===== config.mk =====
export PLATFORM = ihp-sg13g2
export DESIGN_NAME = gray_wptr_full
export DESIGN_NICKNAME = d
export VERILOG_FILES = /design/src/rtl/gray_wptr_full.sv
export SDC_FILE = /design/constraint.sdc
export NUM_CORES = 1
export LEC_CHECK = 0
export BUFFER_PORTS_ARGS = -buffer_cell sg13g2_buf_2
export CAP_MARGIN = 20
export CORE_UTILIZATION = 40
export CTS_BUF_LIST = sg13g2_buf_16
export DETAILED_ROUTE_END_ITERATION = 8
export MAX_ROUTING_LAYER = Metal4
export SYNTH_ARGS = -nofsm -noshare
export SYNTH_HDL_FRONTEND = slang
export SYNTH_SLANG_ARGS = --single-unit

===== constraint.sdc =====
create_clock -name clk -period 1.5 [get_ports clk]
set_input_delay 0 -clock clk [delete_from_list [all_inputs] [get_ports clk]]
set_output_delay 0 -clock clk [all_outputs]
set_load 0.05 [all_outputs]

===== src/rtl/gray_wptr_full.sv =====
// Write-side pointer and full-flag controller for the async FIFO (write clock domain).
// Exports a registered Gray write pointer and derives full/level/almost_full from the synchronised read pointer.
module gray_wptr_full #(
    parameter int ADDR_WIDTH   = 4,
    parameter int SYNC_STAGES  = 2,
    parameter int AFULL_THRESH = 2**ADDR_WIDTH - 1
) (
    input  logic                  clk,
    input  logic                  rst,
    input  logic                  wr_en,
    input  logic [ADDR_WIDTH:0]   rq_gptr,
    output logic                  wr_ack,
    output logic [ADDR_WIDTH-1:0] waddr,
    output logic [ADDR_WIDTH:0]   wq_gptr,
    output logic [ADDR_WIDTH:0]   rptr_sync,
    output logic [ADDR_WIDTH:0]   level,
    output logic                  full,
    output logic                  almost_full
);

    localparam int PW = ADDR_WIDTH + 1;
    // Full when the write pointer is one lap ahead: the two Gray MSBs differ, the rest match.
    localparam logic [PW-1:0] FULL_MASK = PW'(2'b11) << (PW - 2);
    localparam logic [PW-1:0] AFULL_LVL = PW'(AFULL_THRESH);

    function automatic logic [PW-1:0] g2b(input logic [PW-1:0] g);
        logic [PW-1:0] b;
        b[PW-1] = g[PW-1];
        for (int i = PW - 2; i >= 0; i--) begin
            b[i] = b[i+1] ^ g[i];
        end
        return b;
    endfunction

    function automatic logic [PW-1:0] b2g(input logic [PW-1:0] b);
        return b ^ (b >> 1);
    endfunction

    logic [PW-1:0] wbin_r;
    logic [PW-1:0] wgray_r;
    logic [PW-1:0] sync_r [SYNC_STAGES];
    logic          full_r;

    logic          wr_ack_s;
    logic [PW-1:0] wbin_next_s;
    logic [PW-1:0] wgray_next_s;
    logic          full_next_s;
    logic [PW-1:0] rbin_sync_s;
    logic [PW-1:0] level_s;

    // Next-pointer and full-flag computation from the pre-edge state.
    always_comb begin
        wr_ack_s     = wr_en & ~full_r;
        wbin_next_s  = wbin_r;
        wgray_next_s = wgray_r;
        if (wr_ack_s) begin
            wbin_next_s  = wbin_r + PW'(1);
            wgray_next_s = b2g(wbin_r + PW'(1));
        end else begin
            wbin_next_s  = wbin_r;
            wgray_next_s = wgray_r;
        end
        full_next_s = (wgray_next_s == (sync_r[SYNC_STAGES-1] ^ FULL_MASK));
        rbin_sync_s = g2b(sync_r[SYNC_STAGES-1]);
        level_s     = wbin_r - rbin_sync_s;
    end

    // Write pointer (binary and Gray copies) and full flag registers.
    always_ff @(posedge clk or posedge rst) begin
        if (rst) begin
            wbin_r  <= '0;
            wgray_r <= '0;
            full_r  <= 1'b0;
        end else begin
            wbin_r  <= wbin_next_s;
            wgray_r <= wgray_next_s;
            full_r  <= full_next_s;
        end
    end

    // Plain flop chain for the incoming Gray read pointer; no logic between stages.
    always_ff @(posedge clk or posedge rst) begin
        if (rst) begin
            for (int i = 0; i < SYNC_STAGES; i++) begin
                sync_r[i] <= '0;
            end
        end else begin
            sync_r[0] <= rq_gptr;
            for (int i = 1; i < SYNC_STAGES; i++) begin
                sync_r[i] <= sync_r[i-1];
            end
        end
    end

    assign wr_ack      = wr_ack_s;
    assign waddr       = wbin_r[ADDR_WIDTH-1:0];
    assign wq_gptr     = wgray_r;
    assign rptr_sync   = sync_r[SYNC_STAGES-1];
    assign level       = level_s;
    assign full        = full_r;
    assign almost_full = (level_s >= AFULL_LVL);

endmodule


==> reports/results.txt, run 1 <==
WP depth: 8
Period utilization: 103%
Max-fanout violation count: 0
Most common cell after layout, fill and taps aside: buf_2
GP Congestion: 0.624
Fraction of layout cells with a size suffix above 1: 25.4%
Initial Utilization: 42.2%
GRT overflow: 0
Total track usage: 7.06%
Hold Path Class: in2async
Status: finished with violations
Worst path cell trace: xor2_1 -> xor2_1 -> or2_2 -> a21o_2 -> and3_1 -> nor4_2 -> xor2_1 -> buf_8
Final core occ: 55.2%
Worst setup margin: -0.0387 ns
Final #Nets: 196
Startpoint Class: flip-flop
Final hold violations: 0
Clock latency on the worst-skew pair: 0.13 ns
Worst Setup SP: rptr_sync[4]$_DFF_PP0_
Die H: 110 um
Sequential cell area: 1030 um2
Core footprint: 5340 um2
R2r setup slk: 0.22 ns
#FFs+latches synth: 21
Slew Limit Fails: 0
Slowest cell on the critical path: dfrbpq_2
Area of the multi-input gates: 1060 um2
Synth Instances: 137
Vias in the first global route: 1,064
Syn Nets: 145
1st-pass router iterations: 4
TritonCTS Buffers: 5
Unrepaired setup endpoints after global routing: yes
Final Setup Violations: 2
Clock root buffer master: buf_16
Max_slew headroom: 91.1%
Final Critical Period: 1.54 ns
Delay-heaviest family, CP: XOR/XNOR gates
F_max: 650 MHz
Synth top area cells: dfrbpq_1, xnor2_1, xor2_1
Drt via density: 5.55
Synth cell types: 25
Fill count: 311
Worst path required time: 1.50 ns
Final clock skew: 0.000573 ns
# DRC: 0
P&R area growth vs syn: 30.7%
Max_cap viols: 0
Cell area after synthesis: 2260 um2
Cell row count: 19
R2R cell count: 7
Most frequent cells in the layout: buf_2, buf_1, xnor2_1, dfrbpq_1, nand2_1
Ys flop type: dfrbpq_1
WL final: 4260 um
Clock Pin Slew Worst Setup and Hold Paths: 0.02 ns
Clk sinks: 21
CTS Buffer Depth: 2
FF-to-FF End: full$_DFF_PP0_
Hold Worst Slack: 0.190 ns
Register area share after synthesis: 45.6%
H-tree depth: 2
Antenna diodes: 0
DP HPWL: 3070 um
Leak pwr: 169 nW
First-pass GRT wire length: 6810 um
Syn avg cell area: 16.5 um2
Largest area contributor in the netlist: dfrbpq_1
CP endpoint: level[4]
Max incr delay on CP: 0.19 ns
VDD IR max: 5.44 mV
Syn. warnings: 1
CP most frequent cell: xor2_1
IO Count: 30
Failing checks: negative setup slack
PortBufs: 29
Final antenna-violating net count: 0
Num tapcells: 0
Worst r2r src: wbin_r[1]$_DFFE_PP0P_
CTS tree: built
Arrival time at the worst endpoint: 1.54 ns
First DRT Iteration DRCs: 55
Die width: 110 um
Initial antenna violation count: 0
Setup CP Type: reg2out
CP Max Fanout: 4
Crit. End Element: primary output
Worst slew pin tran: 0.224 ns
Largest net degree at the start of global routing: 9
Mean routed wirelength per cell: 22.5 um
Power Density: 1160 nW/um2
Die area: 12,100 um2
Share of the synthesized area in the top cell type: 45.6%
Detailed-route via count: 1,049
CP Buf/Inv Count: 1
==> power by group <==
group	switching [W]	internal [W]
Combinational	0.00102	0.000673
Clock	0.000172	0.000491
Sequential	0.000105	0.000960
Total	0.00130	0.00212
==> cells in the mapped netlist (3+ instances only) <==
master and instances:
xor2_1 8, o21ai_1 8, nand3_1 4, a21oi_1 12
nor2_1 4, nand2_1 13, nor3_1 5, inv_1 4
xnor2_1 21, a21o_1 3, dfrbpq_1 21, buf_1 15
nand2b_1 4
==> worst min path at each step <==
stage | from | endpoint | slack (ns) | cells after the start
final | rst | wq_gptr[2]$_DFF_PP0_ | 0.19 | 2
after global routing | sync_r[5]$_DFF_PP0_ | rptr_sync[0]$_DFF_PP0_ | 0.19 | 0
after CTS | rst | sync_r[6]$_DFF_PP0_ | 0.19 | 2
after detailed placement | rq_gptr[3] | sync_r[8]$_DFF_PP0_ | 0.09 | 1
after global placement | rq_gptr[3] | sync_r[8]$_DFF_PP0_ | 0.09 | 1
after floorplan | rq_gptr[0] | sync_r[5]$_DFF_PP0_ | 0.03 | 0
==> cell type report <==
class                           instances  area share, %
Multi-Input combinational cell         95           35.9
Sequential cell                        21           35.0
Timing Repair Buffer                   60           19.9
Clock buffer                            5           7.69
Inverter                                5          0.984
Clock inverter                          3          0.554
==> cell families (layout without fill, tap and decap cells) <==
kind of cell	Yosys count	count (layout)	synth area share, %
flip-flops	21	21	45.6
AO/OA/AOI/OAI	26	26	11.7
buffers and inverters	21	73	8.12
AND/OR/NAND/NOR	40	40	16.0
XOR/XNOR	29	29	18.6
==> per-layer routing <==
layer / wire length [um] / share of wire (%) / vias up / track usage, %
Metal5: 0 / 0 / - / -
Metal4: 140 / 3.3 / 0 / 0
Metal3: 1600 / 38 / 29 / 6.86
Metal2: 2520 / 59 / 458 / 14.4
Metal1: - / - / 562 / -
==> flip-flops by register name, indices dropped and copies added, names as in the netlist <==
register / count
rptr_sync: 5
full: 1
wbin_r: 5
wq_gptr: 5
sync_r: 5
==> metrics by stage <==
| step | instances | setup WS, ns | total power (W) | area [um2] | TNS (ns) |
|---|---|---|---|---|---|
| floorplan | 137 | -0.0398 | 0.00227 | 2270 | -0.0398 |
| global placement | 161 | 0.0759 | 0.00255 | 2460 | 0 |
| detailed placement | 161 | 0.0243 | 0.00257 | 2460 | 0 |
| CTS | 183 | -0.00339 | 0.00329 | 2860 | -0.00339 |
| global route | 189 | -0.142 | 0.00360 | 2950 | -0.374 |
| finish | 189 | -0.0387 | 0.00342 | 2950 | -0.0750 |
==> timing repair <==
item / 4_1_cts / 5_1_grt
endpoints found under the setup margin: 2 / 4
hold buffers: 5 / 0
gates resized for setup: 3 / 6
setup buffers: 9 / 7
pin swaps: 4 / 13
endpoints found under the hold margin: 5 / 0
cloned: 0 / 0
Note: power is estimated with default switching activity, not from simulation.
==> run 2, diff against run 1 <==
--- a/config.mk
+++ b/config.mk
@@ -5,6 +5,7 @@
 export SDC_FILE = /design/constraint.sdc
 export NUM_CORES = 1
 export LEC_CHECK = 0
+export ABC_AREA = 1
 export BUFFER_PORTS_ARGS = -buffer_cell sg13g2_buf_2
 export CAP_MARGIN = 20
 export CORE_UTILIZATION = 40
==> reports/results.txt, run 2 <==
Hold Worst Slack: 0.191 ns
Max_slew headroom: 88.8%
Synth top area cells: dfrbpq_1, xnor2_1, nand2_2
VDD IR max: 5.01 mV
Fill count: 271
Syn. warnings: 1
F_max: 678 MHz
Clock root buffer master: buf_16
Worst slew pin tran: 0.282 ns
H-tree depth: 2
R2r setup slk: 0.27 ns
Slew Limit Fails: 0
Startpoint Class: flip-flop
CP most frequent cell: nand2_2
Unrepaired setup endpoints after global routing: yes
Num tapcells: 0
WP depth: 16
Final antenna-violating net count: 0
Cell row count: 18
GP Congestion: 0.590
Leak pwr: 149 nW
Largest net degree at the start of global routing: 9
Max_cap viols: 0
CTS tree: built
Synth cell types: 20
Share of the synthesized area in the top cell type: 52.5%
GRT overflow: 0
Largest area contributor in the netlist: dfrbpq_1
Worst r2r src: wbin_r[1]$_DFFE_PP0P_
Register area share after synthesis: 52.5%
IO Count: 30
Syn Nets: 132
Synth Instances: 124
Core footprint: 4740 um2
Cell Area, Placed: 2180 um2
PortBufs: 29
Final Critical Period: 1.47 ns
DP HPWL: 2540 um
Final instance area: 2660 um2
P&R area growth vs syn: 35.6%
Hold Path Class: reg2reg
Period utilization: 98.3%
Clock Pin Slew Worst Setup and Hold Paths: 0.02 ns
Vias in the first global route: 856
Die area: 11,000 um2
Die width: 105 um
Initial Utilization: 41.4%
Placed cells: 147
Most frequent cells in the layout: buf_2, inv_1, dfrbpq_1, nand2_2, xnor2_1
Worst path required time: 1.50 ns
CP endpoint: almost_full
Ys flop type: dfrbpq_1
Max incr delay on CP: 0.21 ns
Cell area after synthesis: 1960 um2
Setup TNS: 0 ns
Detailed-route via count: 837
Worst Setup SP: rptr_sync[4]$_DFF_PP0_
CP Buf/Inv Count: 2
Post-synth top cells: dfrbpq_1, inv_1, xnor2_1, nand2_2, nor2_1
Max-fanout violation count: 0
First-pass GRT wire length: 5430 um
Power Density: 1170 nW/um2
Most common cell after layout, fill and taps aside: buf_2
# DRC: 0
Final #Nets: 177
Final Setup Violations: 0
#FFs+latches synth: 21
Mean routed wirelength per cell: 19.5 um
Final hold violations: 0
Crit. End Element: primary output
R2R cell count: 9
Slowest cell on the critical path: dfrbpq_2
Delay-heaviest family, CP: simple AND/OR/NAND/NOR gates
CTS Buffer Depth: 2
TritonCTS Buffers: 5
Setup CP Type: reg2out
Antenna diodes: 0
Arrival time at the worst endpoint: 1.47 ns
First DRT Iteration DRCs: 35
Fraction of layout cells with a size suffix above 1: 34.1%
Layout Cells excl Fill: 170
FF-to-FF End: full$_DFF_PP0_
Status: finished, final reports clean
WL final: 3320 um
Worst path cell trace: inv_4 -> nand2_2 -> nand3_1 -> nand3_1 -> nand2_2 -> nand2_2 -> nand3_1 -> nand2_2 -> nand2_2 -> nand2_2 -> nand2_2 -> nand2_2 -> nand3_1 -> nand2_2 -> nand2_2 -> buf_8
Initial antenna violation count: 0
Syn avg cell area: 15.8 um2
Clk sinks: 21
Drt via density: 4.92
Most frequent cell after synthesis: dfrbpq_1
Final clock skew: 0.00126 ns
1st-pass router iterations: 4
Total track usage: 6.53%
CP Max Fanout: 4
Clock latency on the worst-skew pair: 0.13 ns
Die H: 105 um
-- run 2: final cells by class --
class | instances | area, um2 | share of cell area, %
clock buffer | 5 | 227 | 8.53
clock inverter | 3 | 16.3 | 0.614
inverter | 20 | 122 | 4.57
multi-input combinational | 73 | 771 | 29.0
sequential | 21 | 1030 | 38.8
timing repair buffer | 48 | 492 | 18.5
-- run 2: timing repair --
item | 4_1_cts | 5_1_grt
setup endpoints to repair | 2 | 4
hold buffers | 5 | 0
setup buffers | 3 | 7
gates resized for setup | 8 | 8
pin swaps | 2 | 7
endpoints found under the hold margin | 5 | 0
-- run 2: logic make-up (layout without fill, tap and decap cells) --
family,Yosys count,in the layout,synth area share [%]
AND/OR/NAND/NOR,46,46,20.9
buffers and inverters,30,76,9.53
flip-flops,21,21,52.5
XOR/XNOR,16,16,11.8
AO/OA/AOI/OAI,11,11,5.27
-- run 2: worst register-to-register path: cells and delay by family, from the launching register on --
family / cells / stage delay, ns
flip-flops: 1 / 0.25
AO/OA/AOI/OAI: 3 / 0.27
buffers and inverters: 1 / 0.06
XOR/XNOR: 1 / 0.09
AND/OR/NAND/NOR: 4 / 0.45
-- run 2: stage by stage --
| stage | util, % | total power (W) | setup slack, ns |
|---|---|---|---|
| 2_1_floorplan | - | 0.00197 | -0.0414 |
| 3_3_place_gp | 46.1 | 0.00224 | 0.117 |
| 3_5_place_dp | 46.1 | 0.00226 | 0.0633 |
| 4_1_cts | 54.4 | 0.00305 | 0.00504 |
| 5_1_grt | 56.2 | 0.00328 | -0.0907 |
| 6_report | 56.2 | 0.00312 | 0.0255 |
-- run 2: worst min path at each step --
stage	slack, ns	from	endpoint	depth (start not counted)
floorplan	0.03	rq_gptr[0]	sync_r[5]$_DFF_PP0_	0
global placement	0.09	rq_gptr[3]	sync_r[8]$_DFF_PP0_	1
detailed placement	0.09	rq_gptr[2]	sync_r[7]$_DFF_PP0_	1
CTS	0.19	sync_r[8]$_DFF_PP0_	rptr_sync[3]$_DFF_PP0_	0
global route	0.19	sync_r[5]$_DFF_PP0_	rptr_sync[0]$_DFF_PP0_	0
finish	0.19	sync_r[5]$_DFF_PP0_	rptr_sync[0]$_DFF_PP0_	0
-- run 2: power breakdown --
group | total (W) | switching (W) | internal, W
clock | 0.000669 | 0.000179 | 0.000491
combinational | 0.00142 | 0.000890 | 0.000535
sequential | 0.00102 | 0.0000775 | 0.000946
-- run 2: routing by layer --
layer	wire length [um]	track usage (%)
Metal5	0	-
Metal4	27	0
Metal3	1300	6.95
Metal2	1990	12.5
==> run 3, diff against run 2 <==
--- a/config.mk
+++ b/config.mk
@@ -11,6 +11,7 @@
 export CORE_UTILIZATION = 40
 export CTS_BUF_LIST = sg13g2_buf_16
 export DETAILED_ROUTE_END_ITERATION = 8
+export GPL_TIMING_DRIVEN = 0
 export MAX_ROUTING_LAYER = Metal4
 export SYNTH_ARGS = -nofsm -noshare
 export SYNTH_HDL_FRONTEND = slang
==> reports/results.txt, run 3 (synthesis gave the netlist of run 2 again) <==
1st-pass router iterations: 4
Die width: 105 um
Worst path required time: 1.50 ns
Max incr delay on CP: 0.21 ns
CP Max Fanout: 4
Max_cap viols: 0
Delay-heaviest family, CP: simple AND/OR/NAND/NOR gates
Hold Path Class: in2async
Slowest cell on the critical path: dfrbpq_2
Status: finished, final reports clean
Worst setup margin: 0.00646 ns
Setup TNS: 0 ns
Pre-CTS setup slack: 0.0800 ns
CTS tree: built
Worst r2r src: full$_DFF_PP0_
Arrival time at the worst endpoint: 1.49 ns
Worst Setup SP: rptr_sync[4]$_DFF_PP0_
Crit. End Element: primary output
Clock latency on the worst-skew pair: 0.13 ns
H-tree depth: 2
Initial antenna violation count: 0
Vias in the first global route: 945
WP depth: 14
Die area: 11,000 um2
Unrepaired setup endpoints after global routing: yes
F_max: 670 MHz
Die H: 105 um
Cell row count: 18
Max_slew headroom: 90.0%
First-pass GRT wire length: 5660 um
Mean routed wirelength per cell: 18.9 um
P&R area growth vs syn: 41.9%
CP most frequent cell: nand2_2
Final instance area: 2780 um2
GRT overflow: 0
IO Count: 30
Fraction of layout cells with a size suffix above 1: 33.5%
Final antenna-violating net count: 0
Antenna diodes: 0
Clk sinks: 21
PortBufs: 29
Period utilization: 99.6%
Detailed-route via count: 895
Clock Pin Slew Worst Setup and Hold Paths: 0.02 ns
First DRT Iteration DRCs: 52
Final core occ: 58.8%
WL final: 3490 um
VDD IR max: 7.13 mV
Worst path cell trace: inv_4 -> nand2_2 -> nand3_1 -> nand3_1 -> nand2_2 -> nand2_2 -> nand3_1 -> buf_2 -> xor2_1 -> inv_1 -> nor3_2 -> nand2_2 -> nand2_2 -> buf_8
Largest net degree at the start of global routing: 9
Clock root buffer master: buf_16
Final Critical Period: 1.49 ns
Max-fanout violation count: 0
CTS Buffer Depth: 2
Drt via density: 4.84
Final #Nets: 192
Final clock skew: 0.00207 ns
Most common cell after layout, fill and taps aside: buf_2
Final Setup Violations: 0
Initial Utilization: 41.4%
Final hold violations: 0
TritonCTS Buffers: 5
# DRC: 0
Power Density: 1130 nW/um2
Most frequent cells in the layout: buf_2, buf_1, inv_1, dfrbpq_1, nand2_2
Slew Limit Fails: 0
Cell Area, Placed: 2270 um2
Worst slew pin tran: 0.252 ns
GP Congestion: 0.591
Leak pwr: 144 nW
R2R cell count: 7
CP Buf/Inv Count: 4
DP HPWL: 2580 um
Startpoint Class: flip-flop
Num tapcells: 0
Final Power: 0.00315 W
Core footprint: 4740 um2
Setup CP Type: reg2out
Total track usage: 6.92%
run 3: cell count changes in the layout (fill, tap and decap cells not counted):
cell and change:
a21oi_1 -1, buf_2 +1, a21oi_2 +1, nor2_1 -1, nand2_2 +1, nand2_1 -1
buf_1 +14, nor2_2 +1
run 3: area by class of cell:
type | instances | area [um2]
flip-flops and latches | 21 | 1030
plain buffers | 10 | 74.4
clock inverters | 3 | 16.3
fillers | 259 | 1950
inverters | 20 | 122
multi-input cells | 73 | 784
repair buffers | 53 | 528
clock buffers | 5 | 227
run 3: final timing paths:
check,to,slack (ns)
setup / recovery,almost_full,0.006
hold reg to reg,rptr_sync[1]$_DFF_PP0_,0.19
hold / removal,wq_gptr[4]$_DFF_PP0_,0.18
min in group clk,rptr_sync[1]$_DFF_PP0_,0.19
max in group asynchronous,wbin_r[3]$_DFFE_PP0P_,1.04
setup reg to reg,full$_DFF_PP0_,0.11
run 3: worst min-delay path: cells and delay by family:
kind / cells / cell delay (ns)
buffers and inverters: 3 / 0.19
run 3: routing by layer:
| layer | routed length, um | GRT usage [%] | vias up |
|---|---|---|---|
| Metal5 | 0 | - | - |
| Metal2 | 2030 | 13.0 | 364 |
| Metal4 | 66 | 0 | 0 |
| Metal1 | - | - | 516 |
| Metal3 | 1390 | 7.55 | 15 |
run 3: what timing repair did:
item / CTS / global route
setup buffers: 4 / 10
endpoints found under the hold margin: 5 / 0
hold buffers: 5 / 0
endpoints found under the setup margin: 2 / 3
pin swaps: 2 / 10
resized for setup: 4 / 15
run 3: metrics by stage:
stage	hold slack (ns)	std cells
2_1_floorplan	0.0322	124
3_3_place_gp	0.0921	153
3_5_place_dp	0.0909	158
4_1_cts	0.176	175
5_1_grt	0.194	185
6_report	0.176	185
run 3: power by group:
part           switching (W)  total [W]  internal [W]
clock network       0.000180   0.000671      0.000491
registers          0.0000796    0.00103      0.000946
logic               0.000905    0.00146      0.000552
total                0.00116    0.00315       0.00199
